## config.mk

```make
export PLATFORM = ihp-sg13g2
export DESIGN_NAME = mux
export DESIGN_NICKNAME = d
export VERILOG_FILES = /design/src/rtl/mux_pkg.sv /design/src/rtl/mux_sel_comb.sv /design/src/rtl/mux.sv
export SDC_FILE = /design/constraint.sdc
export NUM_CORES = 1
export LEC_CHECK = 0
export ABC_CLOCK_PERIOD_IN_PS = 800
export BUFFER_PORTS_ARGS = -buffer_cell sg13g2_buf_2
export CORE_MARGIN = 25
export CORE_UTILIZATION = 40
export DETAILED_ROUTE_END_ITERATION = 12
export PLACE_DENSITY = 0.77
export SLEW_MARGIN = 20
export SYNTH_ARGS = -nofsm -noshare
export SYNTH_HDL_FRONTEND = slang
export SYNTH_SLANG_ARGS = --single-unit
```

## constraint.sdc

```tcl
create_clock -name clk -period 0.8 [get_ports clk]
set_input_delay 0.12 -clock clk [delete_from_list [all_inputs] [get_ports clk]]
set_output_delay 0.12 -clock clk [all_outputs]
set_load 0.005 [all_outputs]
```

## src/rtl/mux_pkg.sv

```systemverilog
// Shared types and constants for the registered three-way select mux.
package mux_pkg;

    localparam int unsigned DEFAULT_WIDTH = 32;

    typedef enum logic [1:0] {
        SEL_A       = 2'b00,
        SEL_B       = 2'b01,
        SEL_C       = 2'b10,
        SEL_ILLEGAL = 2'b11
    } sel_e;

    function automatic logic is_legal_sel(input logic [1:0] code);
        return (code == SEL_A) || (code == SEL_B) || (code == SEL_C);
    endfunction

endpackage

```

## src/rtl/mux_sel_comb.sv

```systemverilog
// Combinational next-value selection: picks A/B/C, or holds and flags an illegal code.
module mux_sel_comb
    import mux_pkg::*;
#(
    parameter int unsigned WIDTH = DEFAULT_WIDTH
) (
    input  logic [WIDTH-1:0] A,
    input  logic [WIDTH-1:0] B,
    input  logic [WIDTH-1:0] C,
    input  logic [1:0]       cntl,
    input  logic [WIDTH-1:0] hold_data,
    output logic [WIDTH-1:0] next_data,
    output logic             illegal
);

    always_comb begin
        next_data = hold_data;
        illegal   = 1'b1;
        // An unknown select code falls through to the default arm, so it holds too.
        case (cntl)
            SEL_A: begin
                next_data = A;
                illegal   = 1'b0;
            end
            SEL_B: begin
                next_data = B;
                illegal   = 1'b0;
            end
            SEL_C: begin
                next_data = C;
                illegal   = 1'b0;
            end
            default: begin
                next_data = hold_data;
                illegal   = 1'b1;
            end
        endcase
    end

endmodule

```

## src/rtl/mux.sv

```systemverilog
// Registered three-way mux with an illegal-select flag; one cycle of latency.
module mux
    import mux_pkg::*;
#(
    parameter int unsigned WIDTH = DEFAULT_WIDTH
) (
    input  logic             clk,
    input  logic             reset,
    input  logic [WIDTH-1:0] A,
    input  logic [WIDTH-1:0] B,
    input  logic [WIDTH-1:0] C,
    input  logic [1:0]       cntl,
    output logic [WIDTH-1:0] MUXOut,
    output logic             sel_err
);

    logic [WIDTH-1:0] mux_out_q;
    logic [WIDTH-1:0] mux_out_d;
    logic             sel_err_q;
    logic             sel_err_d;

    mux_sel_comb #(
        .WIDTH(WIDTH)
    ) u_sel (
        .A        (A),
        .B        (B),
        .C        (C),
        .cntl     (cntl),
        .hold_data(mux_out_q),
        .next_data(mux_out_d),
        .illegal  (sel_err_d)
    );

    // Reset wins over any select code, including the illegal one.
    always_ff @(posedge clk) begin
        if (reset) begin
            mux_out_q <= '0;
            sel_err_q <= 1'b0;
        end else begin
            mux_out_q <= mux_out_d;
            sel_err_q <= sel_err_d;
        end
    end

    assign MUXOut  = mux_out_q;
    assign sel_err = sel_err_q;

endmodule

```

## ihp-sg13g2_excerpts/config.mk

```make
# Excerpt of ihp-sg13g2/config.mk
# The design's config.mk overrides what is set with ?=.
export DONT_USE_CELLS += \
sg13g2_lgcp_1 \
sg13g2_sighold \
sg13g2_slgcp_1 \
sg13g2_dfrbp_2
export IO_PLACER_V ?= Metal2
export IO_PLACER_H ?= Metal3
export CORE_MARGIN ?= 17.5
export PLACE_DENSITY ?= 0.65
export MIN_ROUTING_LAYER    ?= Metal2
export MAX_ROUTING_LAYER    ?= Metal5
```

## ihp-sg13g2_excerpts/tech.lef

```lef
# Excerpt of ihp-sg13g2/lef/sg13g2_tech.lef
LAYER Metal2
  TYPE ROUTING ;
  DIRECTION VERTICAL ;
  PITCH 0.48 ;
  WIDTH 0.20 ;
END Metal2
LAYER Metal3
  TYPE ROUTING ;
  DIRECTION HORIZONTAL ;
  PITCH 0.42 ;
  WIDTH 0.20 ;
END Metal3
LAYER Metal4
  TYPE ROUTING ;
  DIRECTION VERTICAL ;
  PITCH 0.48 ;
  WIDTH 0.20 ;
END Metal4
LAYER Metal5
  TYPE ROUTING ;
  DIRECTION HORIZONTAL ;
  PITCH 0.42 ;
  WIDTH 0.20 ;
END Metal5
# Excerpt of ihp-sg13g2/lef/sg13g2_stdcell.lef
SITE CoreSite
  CLASS CORE ;
  SIZE 0.48 BY 3.78 ;
END CoreSite
```

## ihp-sg13g2_excerpts/setRC.tcl

```tcl
# Excerpt of ihp-sg13g2/setRC.tcl
# Resistance in kohm and capacitance in pF, per um of wire. Final timing uses extracted values instead.
set_layer_rc -layer Metal2 -resistance 2.53519E-03 -capacitance 1.69121E-04
set_layer_rc -layer Metal3 -resistance 1.54329E-03 -capacitance 1.82832E-04
set_layer_rc -layer Metal4 -resistance 6.31424E-04 -capacitance 1.66454E-04
set_layer_rc -layer Metal5 -resistance 6.84051E-04 -capacitance 8.57431E-05
set_wire_rc -signal -resistance 2.07259E-03 -capacitance 1.73072E-04
set_wire_rc -clock -resistance 2.48603E-03 -capacitance 1.44812E-04
```

## ihp-sg13g2_excerpts/cells.lib

```liberty
/* Parts of the Liberty data used for synthesis and timing (excerpt, values as in the source).
   Cells: for some kinds of gate, the type with the most total area after synthesis of the first
   run. It also covers part of the worst setup path after layout of the first run. Delay tables are
   given for some arcs of that path. Other cells, attributes and tables are omitted. */
/* ihp-sg13g2/lib/sg13g2_stdcell_typ_1p20V_25C.lib */
library (sg13g2_stdcell_typ_1p20V_25C) {
  delay_model : table_lookup;
  capacitive_load_unit (1,pf);
  leakage_power_unit : "1pW";
  time_unit : "1ns";
  voltage_unit : "1V";
  input_threshold_pct_fall : 50;
  input_threshold_pct_rise : 50;
  nom_temperature : 25;
  nom_voltage : 1.2;
  output_threshold_pct_fall : 50;
  output_threshold_pct_rise : 50;
  slew_lower_threshold_pct_fall : 20;
  slew_lower_threshold_pct_rise : 20;
  slew_upper_threshold_pct_fall : 80;
  slew_upper_threshold_pct_rise : 80;
  operating_conditions (sg13g2_stdcell_typ_1p20V_25C) {
    process : 1;
    temperature : 25;
    voltage : 1.2;
  }
  lu_table_template (TIMING_DELAY_7x7ds1) {
    variable_1 : input_net_transition;
    variable_2 : total_output_net_capacitance;
  }
  cell (sg13g2_buf_2) {
    area : 9.072;
    pin (X) {
      direction : "output";
      function : "A";
      max_capacitance : 0.6;
      timing () {
        related_pin : "A";
        timing_sense : positive_unate;
        timing_type : combinational;
        cell_rise (TIMING_DELAY_7x7ds1) {
          index_1 ("0.0186, 0.0966, 0.174, 0.3294, 0.6408, 1.263, 2.5074");
          index_2 ("0.001, 0.0468, 0.078, 0.1296, 0.216, 0.36, 0.6");
          values ( \
            "0.0560683, 0.126202, 0.169967, 0.241918, 0.362315, 0.562233, 0.895548", \
            "0.0935084, 0.164723, 0.20844, 0.280341, 0.400506, 0.601202, 0.934418", \
            "0.117733, 0.190429, 0.234213, 0.306203, 0.42641, 0.626761, 0.960431", \
            "0.152792, 0.229717, 0.272788, 0.344359, 0.46425, 0.664215, 0.997503", \
            "0.200937, 0.287749, 0.330368, 0.401223, 0.520785, 0.719891, 1.05289", \
            "0.26609, 0.368462, 0.411913, 0.48229, 0.601108, 0.800279, 1.13212", \
            "0.354724, 0.48041, 0.528316, 0.600564, 0.719995, 0.917843, 1.24889" \
          );
        }
      }
    }
    pin (A) {
      direction : "input";
      capacitance : 0.00261926;
      rise_capacitance : 0.002663;
      fall_capacitance : 0.00257552;
    }
  }
  cell (sg13g2_dfrbpq_1) {
    area : 48.9888;
    cell_leakage_power : 510.516;
    pin (Q) {
      direction : "output";
      function : "IQ";
      max_capacitance : 0.3;
      timing () {
        related_pin : "CLK";
        timing_sense : non_unate;
        timing_type : rising_edge;
        cell_rise (TIMING_DELAY_7x7ds1) {
          index_1 ("0.0186, 0.0966, 0.174, 0.3294, 0.6408, 1.263, 2.5074");
          index_2 ("0.001, 0.0234, 0.039, 0.0648, 0.108, 0.18, 0.3");
          values ( \
            "0.156312, 0.221556, 0.264872, 0.336742, 0.456284, 0.655461, 0.98727", \
            "0.193883, 0.259702, 0.303134, 0.374646, 0.494267, 0.693571, 1.02603", \
            "0.219552, 0.28525, 0.328671, 0.400172, 0.519756, 0.718981, 1.05283", \
            "0.258003, 0.323679, 0.367198, 0.438686, 0.558207, 0.75734, 1.0894", \
            "0.313349, 0.378983, 0.422406, 0.494019, 0.613563, 0.812697, 1.14462", \
            "0.389671, 0.455303, 0.498808, 0.570266, 0.689911, 0.889149, 1.22102", \
            "0.492522, 0.55849, 0.601935, 0.673454, 0.793027, 0.992345, 1.32417" \
          );
        }
      }
    }
    pin (CLK) {
      direction : "input";
      capacitance : 0.00276968;
      rise_capacitance : 0.00296935;
      fall_capacitance : 0.00253673;
    }
    pin (D) {
      direction : "input";
      capacitance : 0.00141962;
      rise_capacitance : 0.00140953;
      fall_capacitance : 0.00142972;
    }
    pin (RESET_B) {
      direction : "input";
      capacitance : 0.00508666;
      rise_capacitance : 0.00509659;
      fall_capacitance : 0.00507838;
    }
    ff (IQ,IQN) {
      clear : "RESET_B'";
      clocked_on : "CLK";
      next_state : "D";
    }
  }
  cell (sg13g2_mux4_1) {
    area : 38.1024;
    cell_leakage_power : 464.975;
    pin (X) {
      direction : "output";
      function : "(A0*(!S0*!S1))+(A1*(S0*!S1))+(A2*(!S0*S1))+(A3*(S0*S1))";
      max_capacitance : 0.3;
    }
    pin (A0) {
      direction : "input";
      capacitance : 0.0027824;
      rise_capacitance : 0.00282588;
      fall_capacitance : 0.00273892;
    }
    pin (A1) {
      direction : "input";
      capacitance : 0.00275974;
      rise_capacitance : 0.00280055;
      fall_capacitance : 0.00271894;
    }
    pin (A2) {
      direction : "input";
      capacitance : 0.00278105;
      rise_capacitance : 0.0028228;
      fall_capacitance : 0.0027393;
    }
    pin (A3) {
      direction : "input";
      capacitance : 0.00284281;
      rise_capacitance : 0.00288339;
      fall_capacitance : 0.00280222;
    }
    pin (S0) {
      direction : "input";
      capacitance : 0.00824878;
      rise_capacitance : 0.00983066;
      fall_capacitance : 0.0066669;
    }
    pin (S1) {
      direction : "input";
      capacitance : 0.00501805;
      rise_capacitance : 0.0050733;
      fall_capacitance : 0.0049628;
    }
  }
  cell (sg13g2_nor2b_1) {
    area : 9.072;
    cell_leakage_power : 130.258;
    pin (Y) {
      direction : "output";
      function : "!(A+!B_N)";
      max_capacitance : 0.3;
    }
    pin (A) {
      direction : "input";
      capacitance : 0.00292348;
      rise_capacitance : 0.00299738;
      fall_capacitance : 0.00284958;
    }
    pin (B_N) {
      direction : "input";
      capacitance : 0.00226593;
      rise_capacitance : 0.00229613;
      fall_capacitance : 0.00223574;
    }
  }
}
```

Word level (Yosys, flattened, before mapping)
Index checks and enable logic that the tools add are counted.

Bits in registers: 33. Latch bits: 0. Bits in writable memories: 0. Bits in read-only memories: 0. Bits of input ports: 100. Word-level logic and storage cells: 9. Memories: 0.

$add $sub $neg: 0. $mul: 0. Divide/modulo/power cells: 0. Order comparisons: 0. Eq/ne operators: 2. Shift operators: 0. Mux-type cells: 2. Bitwise operators: 0. Reduce and logical (&&, ||, !) cells: 3.

Operators by type and width (count): 32-bit case mux with 3 select lines (1); 3-bit nonzero test (1); 3-bit OR reduction (1); 2-bit by 1-bit equality test with 1-bit output, second input constant (1); 2-bit equality test, second input constant (1); 2-bit zero test (1); 1-bit two-way mux (1).

Depth between registers and ports, before layout
Gate-level depths: netlist of the first run.

Word-level depth: 3. Gate-level depth with buffers: 4. Depth with buffers taken out: 2.

Modules after synthesis
A second synthesis of the first run with hierarchy kept.

Cells, all modules: 112. Area, all modules: 3721.3 sq um.

Modules (own cells, without submodules): mux (times used 1, cells each 71, area each 2213.6 sq um); mux_sel_comb (times used 1, cells each 41, area each 1507.8 sq um).

Worst setup path after synthesis of the first run
OpenSTA, ideal clock, no wires.

Kind: input-to-reg. From: in cntl[1]. To: reg mux_out_q[0], in the netlist MUXOut[0]. Library setup time: 0.122 ns. Arrival time: 0.542 ns. Required time: 0.678 ns. Path slack: 0.135 ns. Stages on the path: 4. Buffers on the path: 2. Cell sequence: buf_16 -> buf_16 -> mux4_1 -> nor2b_1.

Cells in the longest elaborated chain, start to end: 2. Elaborated cells between the ends (all ways): 5. Classes of those cells: eq/ne (2); mux (1); reduce/logical (2).

Ends and longest elaborated chain: start: declaration (RTL line mux.sv:12) `input logic [1:0] cntl,`; 2-bit equality test (tied with other cells) (RTL line mux_sel_comb.sv:20) `case (cntl)`; 32-bit case mux with 3 select lines / 3-bit nonzero test (equally long branches); end signal: assignment (RTL line mux.sv:40) `mux_out_q <= mux_out_d;`; end: declaration (RTL line mux.sv:17) `logic [WIDTH-1:0] mux_out_q;`.

Several ways; a longest one is shown, not always the timed one. A chain may end at the register's enable or synchronous reset.

Worst setup path after layout of the first run
From: reg mux_out_q[23], in the netlist MUXOut[23]. To: out MUXOut[23].

RTL lines: end: declaration (RTL line mux.sv:13) `output logic [WIDTH-1:0] MUXOut,`.

No word-level cell between the ends.

Cells and area after synthesis of the first run, for the excerpt's cell types
Cells by type: dfrbpq_1 (count 33, area of all instances 1616.6 sq um); mux4_1 (count 32, area of all instances 1219.3 sq um); nor2b_1 (count 32, area of all instances 290.3 sq um); buf_2 (count 3, area of all instances 27.2 sq um); types not in the excerpt (6) (count 12, area of all instances 255.8 sq um); all cells (count 112, area of all instances 3409.3 sq um).

Slew, load and delay along the final worst setup path of the first run
With extracted wires. A load is pins plus wire; the timer also models wire resistance, so a delay can differ from the table's value at that load.

Kind: reg-to-output. Launch clock arrival: 0.2215 ns.

Arc by arc: dfrbpq_1 (pins CLK to Q, edges rise to rise, wire delay to the input 0.0000 ns, input slew 0.0392 ns, fanout 2, load 0.0146 pF, arc delay 0.2059 ns, arrival at the output 0.4274 ns); buf_2 (pins A to X, edges rise to rise, wire delay to the input 0.0002 ns, input slew 0.0679 ns, fanout 1, load 0.0096 pF, arc delay 0.0930 ns, arrival at the output 0.5206 ns).

Arrival time: 0.5207 ns. Required time: 0.6800 ns. Path slack: 0.1593 ns.

==> impl_results.md, run 1 <==
- Status: complete, no violations
- DRT Pass-1 Iters: 4
- Sink Count: 33
- # H-tree levels: 3
- Slowest stage delay, CP: 0.21 ns
- Worst path depth: 1
- F_max: 1561 MHz
- Global Route Usage Sum: 0.06619
- Vias in the first global route: 1669
- Net switching fraction of the power: 0.1667
- Reg2Reg Depth: 2
- FP Rows: 24
- Storage cell area: 0.001617 mm2
- Area of the multi-input gates: 0.001524 mm2
- DR vias/cell: 4.909
- IO Pins: 133
- Final worst clock skew: 0 ns
- Critical path endpoint category: output pin
- Sw power: 0.0006558 W
- Detail Route Antenna Nets: 0
- Tmin final: 0.6407 ns
- Final Hold Viols: 0
- Synthesized instance count: 112
- Worst setup path endpoint: MUXOut[23]
- RSZ-0062 raised after global routing: no
- Critical path class: reg2out
- Dpl ws: -0.04985 ns
- P_leak: 240.2 nW
- Count of different cell masters after synthesis: 10
- Max clock buf depth: 2
- CTS clk-pin slew, worst paths: 0.04 ns
- Internal: 0.003277 W
- Bufs and invs on worst path: 1
- Die Area: 0.02026 mm2
- Commonest non-fill, non-tap cell in the layout: buf_2
- Most frequent cells in the layout: 132 x buf_2, 33 x dfrbpq_1, 33 x tiehi
- TAP cells: 0
- Hold Slack: 0.08284 ns
- Grt total ovfl: 0
- Hold path depth: 2
- Worst relative slew slack: 0.9419
- TNS Setup: 0 ns
- Slew Viols, Final: 0
- CP Cell Sequence: buf_2
- Share of layout cells above drive strength 1: 0.5101
- Setup ws final: 0.1593 ns
- Latest clock arrival within the worst-skew pair: 0.22 ns
- CP Max Fanout: 2
- Design Power: 0.003933 W
- Top post-synthesis cells by area: dfrbpq_1 47%, mux4_1 36%, nor2b_1 8.5%
- CP delay by family, top: flip-flops
- DRC violations left: 0
- CP Launch Point: MUXOut[23]$_SDFFE_PP0P_
- Setup violations, final: 0
- Power share of the sequential group: 0.613
- Final antenna diode count: 0
- Actual slew at the worst max-slew pin: 0.1457 ns
- Iteration-0 DRC Markers: 93
- WP data arrival: 0.52 ns
- Core area: 0.008317 mm2
- Post-CTS setup buffer count: 0
- DP HPWL: 8622 um
- Comb pwr share: 0.174
- Seq/Total Area, Yosys: 0.4742
- Slowest CP cell: dfrbpq_1
- Worst R2R End: MUXOut[2]$_SDFFE_PP0P_
- Final net count: 391
- Worst ir drop on vdd: 6619 uV
- Clock power share: 0.213
- Drt total wl: 9719 um
- Detailed-route wire length per cell: 32.83 um
- I/O Buffers: 132
- Yosys top cell by area: dfrbpq_1
- Max_cap viols: 0
- Root Driver: buf_4
- Area grow syn2layout: 46.35%
- Detailed-route via count: 1453
- Worst hold-check path type: in2reg
- CTS tree: built
- Initial Utilization: 0.4099
- Pin count of the biggest net entering global routing: 9
- Ys Warns: 1
- Reg2Reg Launch Point: MUXOut[2]$_SDFFE_PP0P_
- Synthesized area: 0.003409 mm2
- Max-fanout violation count: 0
- Crit start category: register
- Hold_buf cts: 0
- Die width: 142.3 um
- Yosys reg bits: 33
- CTS Buf Count: 9
- Fill count: 457
- Pwr/cell area: 788.3 mW/mm2
- Die height: 142.3 um
- Post_cts resized: 0
- Post-synth top area share: 0.4742
- Final period util: 0.8009
- First-pass GRT wire length: 13520 um
- Critical path required time: 0.68 ns
- R2r setup slk: 0.19 ns
- RD Place Congestion: 0.6057
- Syn Area/Cell: 30.44 um2
- Initial antenna violation count: 0
[sequential cells by signal, summed over array words and instances, names as in the netlist]
register and cells:
MUXOut 32, sel_err 1
[synth_stat cells, drive strengths merged]
cell type	instances
nor2b	32
tiehi	1
nand2	1
buf	12
nor2	1
mux4	32
dfrbpq	33
[cells by family after synthesis]
group                  count (synthesis)  share of synthesized area
buffers and inverters                 12                    0.07664
AND/OR/NAND/NOR                       34                    0.08941
other                                  1                   0.002129
flip-flops                            33                     0.4742
multiplexers                          32                     0.3576
[how the worst min path moves through the flow]
stage / from / to / slack, ns
after floorplan: sel_err$_SDFF_PP0_ / sel_err / 0.28
after global placement: reset / MUXOut[20]$_SDFFE_PP0P_ / 0.32
after detailed placement: reset / MUXOut[20]$_SDFFE_PP0P_ / 0.32
after CTS: reset / MUXOut[22]$_SDFFE_PP0P_ / 0.08
after global routing: reset / MUXOut[16]$_SDFFE_PP0P_ / 0.08
final: reset / MUXOut[22]$_SDFFE_PP0P_ / 0.08
[final cells by class]
class	count	area share
Sequential cell	33	0.3240
Multi-Input combinational cell	66	0.3055
Timing Repair Buffer	148	0.2887
Tie cell	33	0.04800
Clock buffer	9	0.02618
Clock inverter	7	0.007636
[per-stage QoR]
stage,area (um2),util,cells
final,4990,0.5999,296
after global routing,4990,0.5999,296
after CTS,4990,0.5999,296
after detailed placement,4821,0.5796,280
after global placement,4821,0.5796,280
after floorplan,3642,-,144
[power by group through the flow]
stage	Clock (W)	Combinational, W	Sequential, W
2_1_floorplan	0	0.000392	0.00243
3_3_place_gp	0	0.000674	0.00243
3_5_place_dp	0	0.000687	0.00244
4_1_cts	0.000867	0.000691	0.00241
5_1_grt	0.000957	0.000739	0.00242
6_report	0.000836	0.000685	0.00241
[layer usage]
| layer | up-vias | part of all wire | global-route usage | wire length, um |
|---|---|---|---|---|
| Metal5 | - | 0 | 0 | 0 |
| Metal4 | 0 | 0.0014 | 0 | 14 |
| Metal3 | 4 | 0.43 | 0.1004 | 4215 |
| Metal2 | 631 | 0.56 | 0.1730 | 5489 |
| Metal1 | 818 | - | - | - |
Note: power is estimated with default switching activity, not from simulation.
==> run 2: changes to the inputs <==
--- a/config.mk
+++ b/config.mk
@@ -8,9 +8,9 @@
 export ABC_CLOCK_PERIOD_IN_PS = 800
 export BUFFER_PORTS_ARGS = -buffer_cell sg13g2_buf_2
 export CORE_MARGIN = 25
-export CORE_UTILIZATION = 40
+export CORE_UTILIZATION = 45
 export DETAILED_ROUTE_END_ITERATION = 12
-export PLACE_DENSITY = 0.77
+export PLACE_DENSITY = 0.82
 export SLEW_MARGIN = 20
 export SYNTH_ARGS = -nofsm -noshare
 export SYNTH_HDL_FRONTEND = slang
==> run 2 against run 1 <==
Effect of this change: maximum frequency up 1.9%; sequential power about the same; setup slack better by 0.012 ns; cell count up 0.68%; critical endpoint is now MUXOut[7]; clock power about the same; first-iteration DRC count down 44%; die area down 7.3%; final area down 0.69%; non-clock buffer count up 2; combinational power down 2%.
==> impl_results.md, run 2 (synthesis gave the netlist of run 1 again) <==
- Actual slew at the worst max-slew pin: 0.1647 ns (+0.01896 ns)
- Min-delay src: reset
- Share of layout cells above drive strength 1: 0.5000 (-0.01014)
- WP data arrival: 0.51 ns (about the same)
- Status: complete, no violations
- Reg2Reg Launch Point: MUXOut[2]$_SDFFE_PP0P_
- Die height: 137.0 um (-3.7%)
- CP Max Fanout: 2 (unchanged)
- Root Driver: buf_4
- Initial antenna violation count: 0 (unchanged)
- CTS tree: built
- Core area: 0.007185 mm2 (-14%)
- Sink Count: 33 (unchanged)
- Most frequent cells in the layout: 135 x buf_2, 33 x dfrbpq_1, 33 x tiehi
- Worst relative slew slack: 0.9343 (-0.007560)
- RD Place Congestion: 0.5932 (-2.1%)
- Post_cts resized: 0 (unchanged)
- Design Power: 0.003916 W (-0.44%)
- Final Hold Viols: 0 (unchanged)
- CTS clk-pin slew, worst paths: 0.04 ns (about the same)
- Critical path endpoint category: output pin
- I/O Buffers: 132 (unchanged)
- Max-fanout violation count: 0 (unchanged)
- Detailed-route via count: 1429 (-1.7%)
- Detail Route Antenna Nets: 0 (unchanged)
- Critical path class: reg2out
- Pin count of the biggest net entering global routing: 9 (unchanged)
- Pwr/cell area: 790.3 mW/mm2 (+0.26%)
- DR WL Metal4: 5 um (-64%)
- Grt total ovfl: 0 (unchanged)
- Max_cap viols: 0 (unchanged)
- RSZ-0062 raised after global routing: no
- Slew Viols, Final: 0 (unchanged)
- F_max: 1590 MHz (+1.9%)
- Setup violations, final: 0 (unchanged)
- Final antenna diode count: 0 (unchanged)
- IO Pins: 133 (unchanged)
- DP HPWL: 8168 um (-5.3%)
- First-pass GRT wire length: 13110 um (-3.0%)
- CTS Buf Count: 9 (unchanged)
- CP Cell Sequence: buf_2
- Tmin final: 0.6289 ns (-0.01185 ns)
- Commonest non-fill, non-tap cell in the layout: buf_2
- CP delay by family, top: flip-flops
- Fill count: 328 (-28%)
- Storage cell area: 0.001617 mm2 (unchanged)
- Die Area: 0.01878 mm2 (-7.3%)
- TNS Setup: 0 ns (unchanged)
- Final period util: 0.7861 (-0.01481)
- # H-tree levels: 3 (unchanged)
- Max clock buf depth: 2 (unchanged)
- Area grow syn2layout: 45.34%
- Iteration-0 DRC Markers: 52 (-44%)
- Global Route Usage Sum: 0.06648 (+0.0002859)
- Worst ir drop on vdd: 3780 uV (-43%)
- Critical path required time: 0.68 ns (about the same)
- DRT Pass-1 Iters: 4 (unchanged)
- Initial Utilization: 0.4745 (+0.06459)
- Worst hold-check path type: in2reg
- Routed wl Metal3: 4302 um (+2.1%)
- WL Metal2: 4917 um (-10%)
- Final net count: 393 (+0.51%)
- Detailed-route wire length per cell: 30.96 um (-5.7%)
- DR vias/cell: 4.795 (-2.3%)
- Slowest stage delay, CP: 0.20 ns (about the same)
- Final worst clock skew: 0 ns (unchanged)
- Vias in the first global route: 1639 (-1.8%)
- Area of the multi-input gates: 0.001524 mm2 (unchanged)
- Slowest CP cell: dfrbpq_1
- Post-CTS setup buffer count: 0 (unchanged)
- Latest clock arrival within the worst-skew pair: 0.22 ns (about the same)
- Hold_buf cts: 0 (unchanged)
- Bufs and invs on worst path: 1 (unchanged)
- FP Rows: 22 (-8.3%)
- DRC violations left: 0 (unchanged)
- Crit start category: register
- Drt total wl: 9225 um (-5.1%)
- CP Launch Point: MUXOut[7]$_SDFFE_PP0P_
- P_leak: 177.9 nW (-26%)
- Max reg flops: 32 (unchanged)
- Die width: 137.0 um (-3.7%)
- TAP cells: 0 (unchanged)
## run 2: changes by cell type in the layout (fill, tap and decap cells not counted)
cell   before  now
buf_8       6    4
buf_2     132  135
buf_1       6   10
buf_4      13   10
## run 2: metal layers
metal	track usage	vias to the layer above	share of wire
Metal3	0.1149	4	0.47
Metal1	-	826	-
Metal5	0	-	0
Metal2	0.1551	599	0.53
Metal4	0	0	0.00054
## run 2: metrics by stage
step | utilization | cell area [um2] | hold WS, ns | worst slack [ns] | instances
floorplan | - | 3642 | 0.2751 | 0.1354 | 144
CTS | 0.6896 | 4955 | 0.06647 | 0.1590 | 298
global route | 0.6896 | 4955 | 0.05368 | 0.1225 | 298
detailed placement | 0.6662 | 4786 | 0.3065 | -0.03489 | 282
finish | 0.6896 | 4955 | 0.06829 | 0.1711 | 298
global placement | 0.6662 | 4786 | 0.3065 | -0.01112 | 282
## run 2: worst paths after layout
path / cells after the start / slack, ns / end
worst max-delay path: 1 / 0.17 / MUXOut[7]
worst min-delay path: 2 / 0.07 / MUXOut[21]$_SDFFE_PP0P_
worst max register to register: 2 / 0.22 / MUXOut[2]$_SDFFE_PP0P_
worst min register to register: 2 / 0.46 / MUXOut[28]$_SDFFE_PP0P_
## run 2: worst reg2reg max path, delay by kind of cell (launching register included)
family,cells,stage delay [ns]
flops,1,0.19
simple gates,1,0.09
mux,1,0.18
## run 2: power by group
part	total, W	switching, W	internal, W
clock network	0.000835	0.000398	0.000437
logic	0.000669	0.000208	0.000461
registers	0.00241	0.0000415	0.00237
## run 2: final cells by class
| type | instances | area share |
|---|---|---|
| Tie cell | 33 | 0.04833 |
| Multi-Input combinational cell | 66 | 0.3076 |
| Clock buffer | 9 | 0.02636 |
| Timing Repair Buffer | 150 | 0.2838 |
| Sequential cell | 33 | 0.3263 |
| Clock inverter | 7 | 0.007689 |
==> run 3: changes to the inputs <==
--- a/config.mk
+++ b/config.mk
@@ -5,10 +5,11 @@
 export SDC_FILE = /design/constraint.sdc
 export NUM_CORES = 1
 export LEC_CHECK = 0
+export ABC_AREA = 1
 export ABC_CLOCK_PERIOD_IN_PS = 800
 export BUFFER_PORTS_ARGS = -buffer_cell sg13g2_buf_2
 export CORE_MARGIN = 25
-export CORE_UTILIZATION = 45
+export CORE_UTILIZATION = 47
 export DETAILED_ROUTE_END_ITERATION = 12
 export PLACE_DENSITY = 0.82
 export SLEW_MARGIN = 20
==> run 3 against run 2 <==
Effect of this change: sequential share of layout area is 5.1 points lower; sequential cell count is the same; highest routed layer unchanged; routed wire length up 29%; count of clock-buffer cells in the layout stayed put; first-iteration DRC count increased to 2.8 times the previous value; register-to-register slack better by 0.09 ns; critical endpoint is now MUXOut[3]$_SDFFE_PP0P_; critical path depth grew 5; maximum frequency decreased by 3.2%; core utilization rose by 5.2 points.
==> impl_results.md, run 3 <==
- DRC violations left: 0 (unchanged)
- Comb pwr share: 0.204 (+0.033)
- Mux cell area share after synthesis: 0 (-0.3576)
- Main flop type after synthesis: dfrbpq_1
- Initial antenna violation count: 0 (unchanged)
- Ys Warns: 1 (unchanged)
- XOR/XNOR Fraction of Synth Area: 0.003646 (+0.003646)
- Max_cap viols: 0 (unchanged)
- Sink Count: 33 (unchanged)
- Simple-Gate Fraction of Synth Area: 0.3400 (+0.2506)
- Die Area: 0.02017 mm2 (+7.4%)
- Syn Area/Cell: 14.02 um2 (-54%)
- IO Pins: 133 (unchanged)
- Status: complete, no violations
- Seq/Total Area, Yosys: 0.4061 (-0.06808)
- Final antenna diode count: 0 (unchanged)
- Setup violations, final: 0 (unchanged)
- Area of the multi-input gates: 0.002112 mm2 (+39%)
- DR vias/cell: 4.823 (+0.57%)
- Most frequent CP cell: buf_2
- Crit start category: primary input
- DRT Pass-1 Iters: 4 (unchanged)
- Net switching fraction of the power: 0.2141 (+0.04881)
- Detailed-route via count: 2339 (+64%)
- First-pass GRT wire length: 17240 um (+32%)
- Post-synthesis compound-gate area fraction: 0.1869 (+0.1869)
- P_leak: 166.5 nW (-6.4%)
- GR Util Metal3: 0.1162 (+0.001253)
- Max-fanout violation count: 0 (unchanged)
- Core area: 0.007929 mm2 (+10%)
- CP Max Fanout: 8 (+6)
- DP HPWL: 10300 um (+26%)
- Most frequent cells in the layout: 143 x buf_2, 54 x nand2_1, 46 x nor2_1
- Post_cts resized: 0 (unchanged)
- Design Power: 0.004150 W (+6.0%)
- GR Util Metal2: 0.2194 (+0.06433)
- Tmin final: 0.6495 ns (+0.02061 ns)
- Drt total wl: 11930 um (+29%)
- Root Driver: buf_4
- Pwr/cell area: 706.0 mW/mm2 (-11%)
- WP data arrival: 0.75 ns (+0.24 ns)
- CTS tree: built
- Clock power share: 0.210 (-0.003)
- Final period util: 0.8119 (+0.02577)
- CTS Buf Count: 9 (unchanged)
- Internal: 0.003261 W (-0.22%)
- Grt total ovfl: 0 (unchanged)
- Storage cell area: 0.001617 mm2 (unchanged)
- Global Route Usage Sum: 0.08153 (+0.01505)
- Sw power: 0.0008887 W (+37%)
- # H-tree levels: 3 (unchanged)
- Main combinational cell family by area after synthesis: simple AND/OR/NAND/NOR gates
- FP Rows: 23 (+4.5%)
- Initial Utilization: 0.5021 (+0.02756)
- Post-synth top area share: 0.4061 (-0.06808)
- Iteration-0 DRC Markers: 145 (+180%)
- CTS clk-pin slew, worst paths: 0.04 ns (about the same)
- Synth top cells by count: 54 x nand2_1, 46 x nor2_1, 33 x dfrbpq_1
- TAP cells: 0 (unchanged)
- Commonest non-fill, non-tap cell in the layout: buf_2
- Detailed-route wire length per cell: 24.60 um (-21%)
- Final worst clock skew: 0 ns (unchanged)
- Fill count: 409 (+25%)
- RSZ-0062 raised after global routing: no
- Placement Cell Area: 0.005710 mm2 (+19%)
- Power share of the sequential group: 0.586 (-0.030)
- Synthesized instance count: 284 (+150%)
- Detail Route Antenna Nets: 0 (unchanged)
- Share of layout cells above drive strength 1: 0.4722 (-0.02784)
- Pin count of the biggest net entering global routing: 9 (unchanged)
- Most frequent cell after synthesis: nand2_1
- Final net count: 580 (+48%)
- Latest clock arrival within the worst-skew pair: 0.22 ns (about the same)
- Slowest CP cell: xnor2_1
- Critical path endpoint category: register
- Vias in the first global route: 2441 (+49%)
- Critical path required time: 0.90 ns (+0.22 ns)
- Max clock buf depth: 2 (unchanged)
- Fin cells: 485 (+63%)
- Die height: 142.0 um (+3.6%)
- Hold_buf cts: 0 (unchanged)
- I/O Buffers: 132 (unchanged)
- Post-CTS setup buffer count: 0 (unchanged)
- Synthesized area: 0.003981 mm2 (+17%)
- Worst hold-check path type: in2reg
- Count of different cell masters after synthesis: 14 (+4)
- Yosys top cell by area: dfrbpq_1
- Placed cells: 469 (+66%)
- Worst relative slew slack: 0.9371 (+0.002761)
- Die width: 142.0 um (+3.6%)
- Worst ir drop on vdd: 7136 uV (+89%)
- Slowest stage delay, CP: 0.16 ns (-0.04 ns)
- Most Crowded Layer GR: Metal2
- Routing usage on Metal4: 0.003254 (+0.003254)
- CP Cell Sequence: buf_2, xnor2_1, buf_2, buf_8, nand2_2, a21oi_2
- Critical path class: in2reg
- F_max: 1540 MHz (-3.2%)
- Max reg flops: 32 (unchanged)
- Final Hold Viols: 0 (unchanged)
- Actual slew at the worst max-slew pin: 0.1578 ns (-0.006923 ns)
- Slew Viols, Final: 0 (unchanged)
- Top post-synthesis cells by area: dfrbpq_1 41%, a21oi_2 11%, nand2_1 9.8%
- Yosys reg bits: 33 (unchanged)
- Area grow syn2layout: 47.68%
- Post-route cell area: 0.005879 mm2 (+19%)
- RD Place Congestion: 0.5580 (-5.9%)
-- run 3: metrics by stage --
stage | setup TNS [ns] | util | setup WS [ns] | hold slack [ns]
final | 0 | 0.7414 | 0.1505 | 0.02095
after CTS | 0 | 0.7414 | 0.1465 | 0.008849
after global routing | 0 | 0.7414 | 0.1092 | 0.001040
after detailed placement | -1.697 | 0.7201 | -0.08272 | 0.2491
after floorplan | -0.2524 | - | -0.01200 | 0.1759
after global placement | -0.2376 | 0.7201 | -0.02588 | 0.2591
-- run 3: power by group through the flow --
stage / Sequential, W / Combinational (W) / Clock (W)
after detailed placement: 0.00246 / 0.000844 / 0
after global placement: 0.00245 / 0.000826 / 0
final: 0.00243 / 0.000845 / 0.000872
after floorplan: 0.00245 / 0.000420 / 0
after global routing: 0.00244 / 0.000931 / 0.000989
after CTS: 0.00243 / 0.000848 / 0.000903
-- run 3: metal layers --
layer	vias to the layer above	wire length (um)	share of wire
Metal1	1295	-	-
Metal2	1002	6732	0.56
Metal3	42	4837	0.41
Metal4	0	361	0.030
Metal5	-	0	0
-- run 3: path summary, 6_finish.rpt --
path	cells past startpoint	slack [ns]	endpoint	start
worst min register to register	2	0.34	MUXOut[24]$_SDFFE_PP0P_	MUXOut[24]$_SDFFE_PP0P_
worst min-delay path	2	0.02	sel_err$_SDFF_PP0_	reset
worst max-delay path	6	0.15	MUXOut[3]$_SDFFE_PP0P_	cntl[0]
worst max register to register	2	0.31	MUXOut[7]$_SDFFE_PP0P_	MUXOut[7]$_SDFFE_PP0P_
-- run 3: kinds of logic (layout without fill, tap and decap cells) --
| group | Yosys count | after routing |
|---|---|---|
| other | 1 | 33 |
| buffers and inverters | 22 | 191 |
| AOI/OAI and AO/OA | 64 | 64 |
| and+or+nand+nor | 163 | 163 |
| DFF | 33 | 33 |
| xor gates and xnor gates | 1 | 1 |
-- run 3: critical path, delay by kind of cell --
| kind | cells | cell delay [ns] |
|---|---|---|
| AOI/OAI and AO/OA | 1 | 0.06 |
| and+or+nand+nor | 1 | 0.06 |
| buffers and inverters | 3 | 0.35 |
| xor gates and xnor gates | 1 | 0.16 |
-- run 3: final cells by class --
cell class,count,area share
clock buffer,9,0.02222
clock inverter,7,0.006481
inverter,2,0.001852
multi-input combinational,228,0.3593
sequential,33,0.2750
tie,33,0.04074
timing repair buffer,173,0.2944
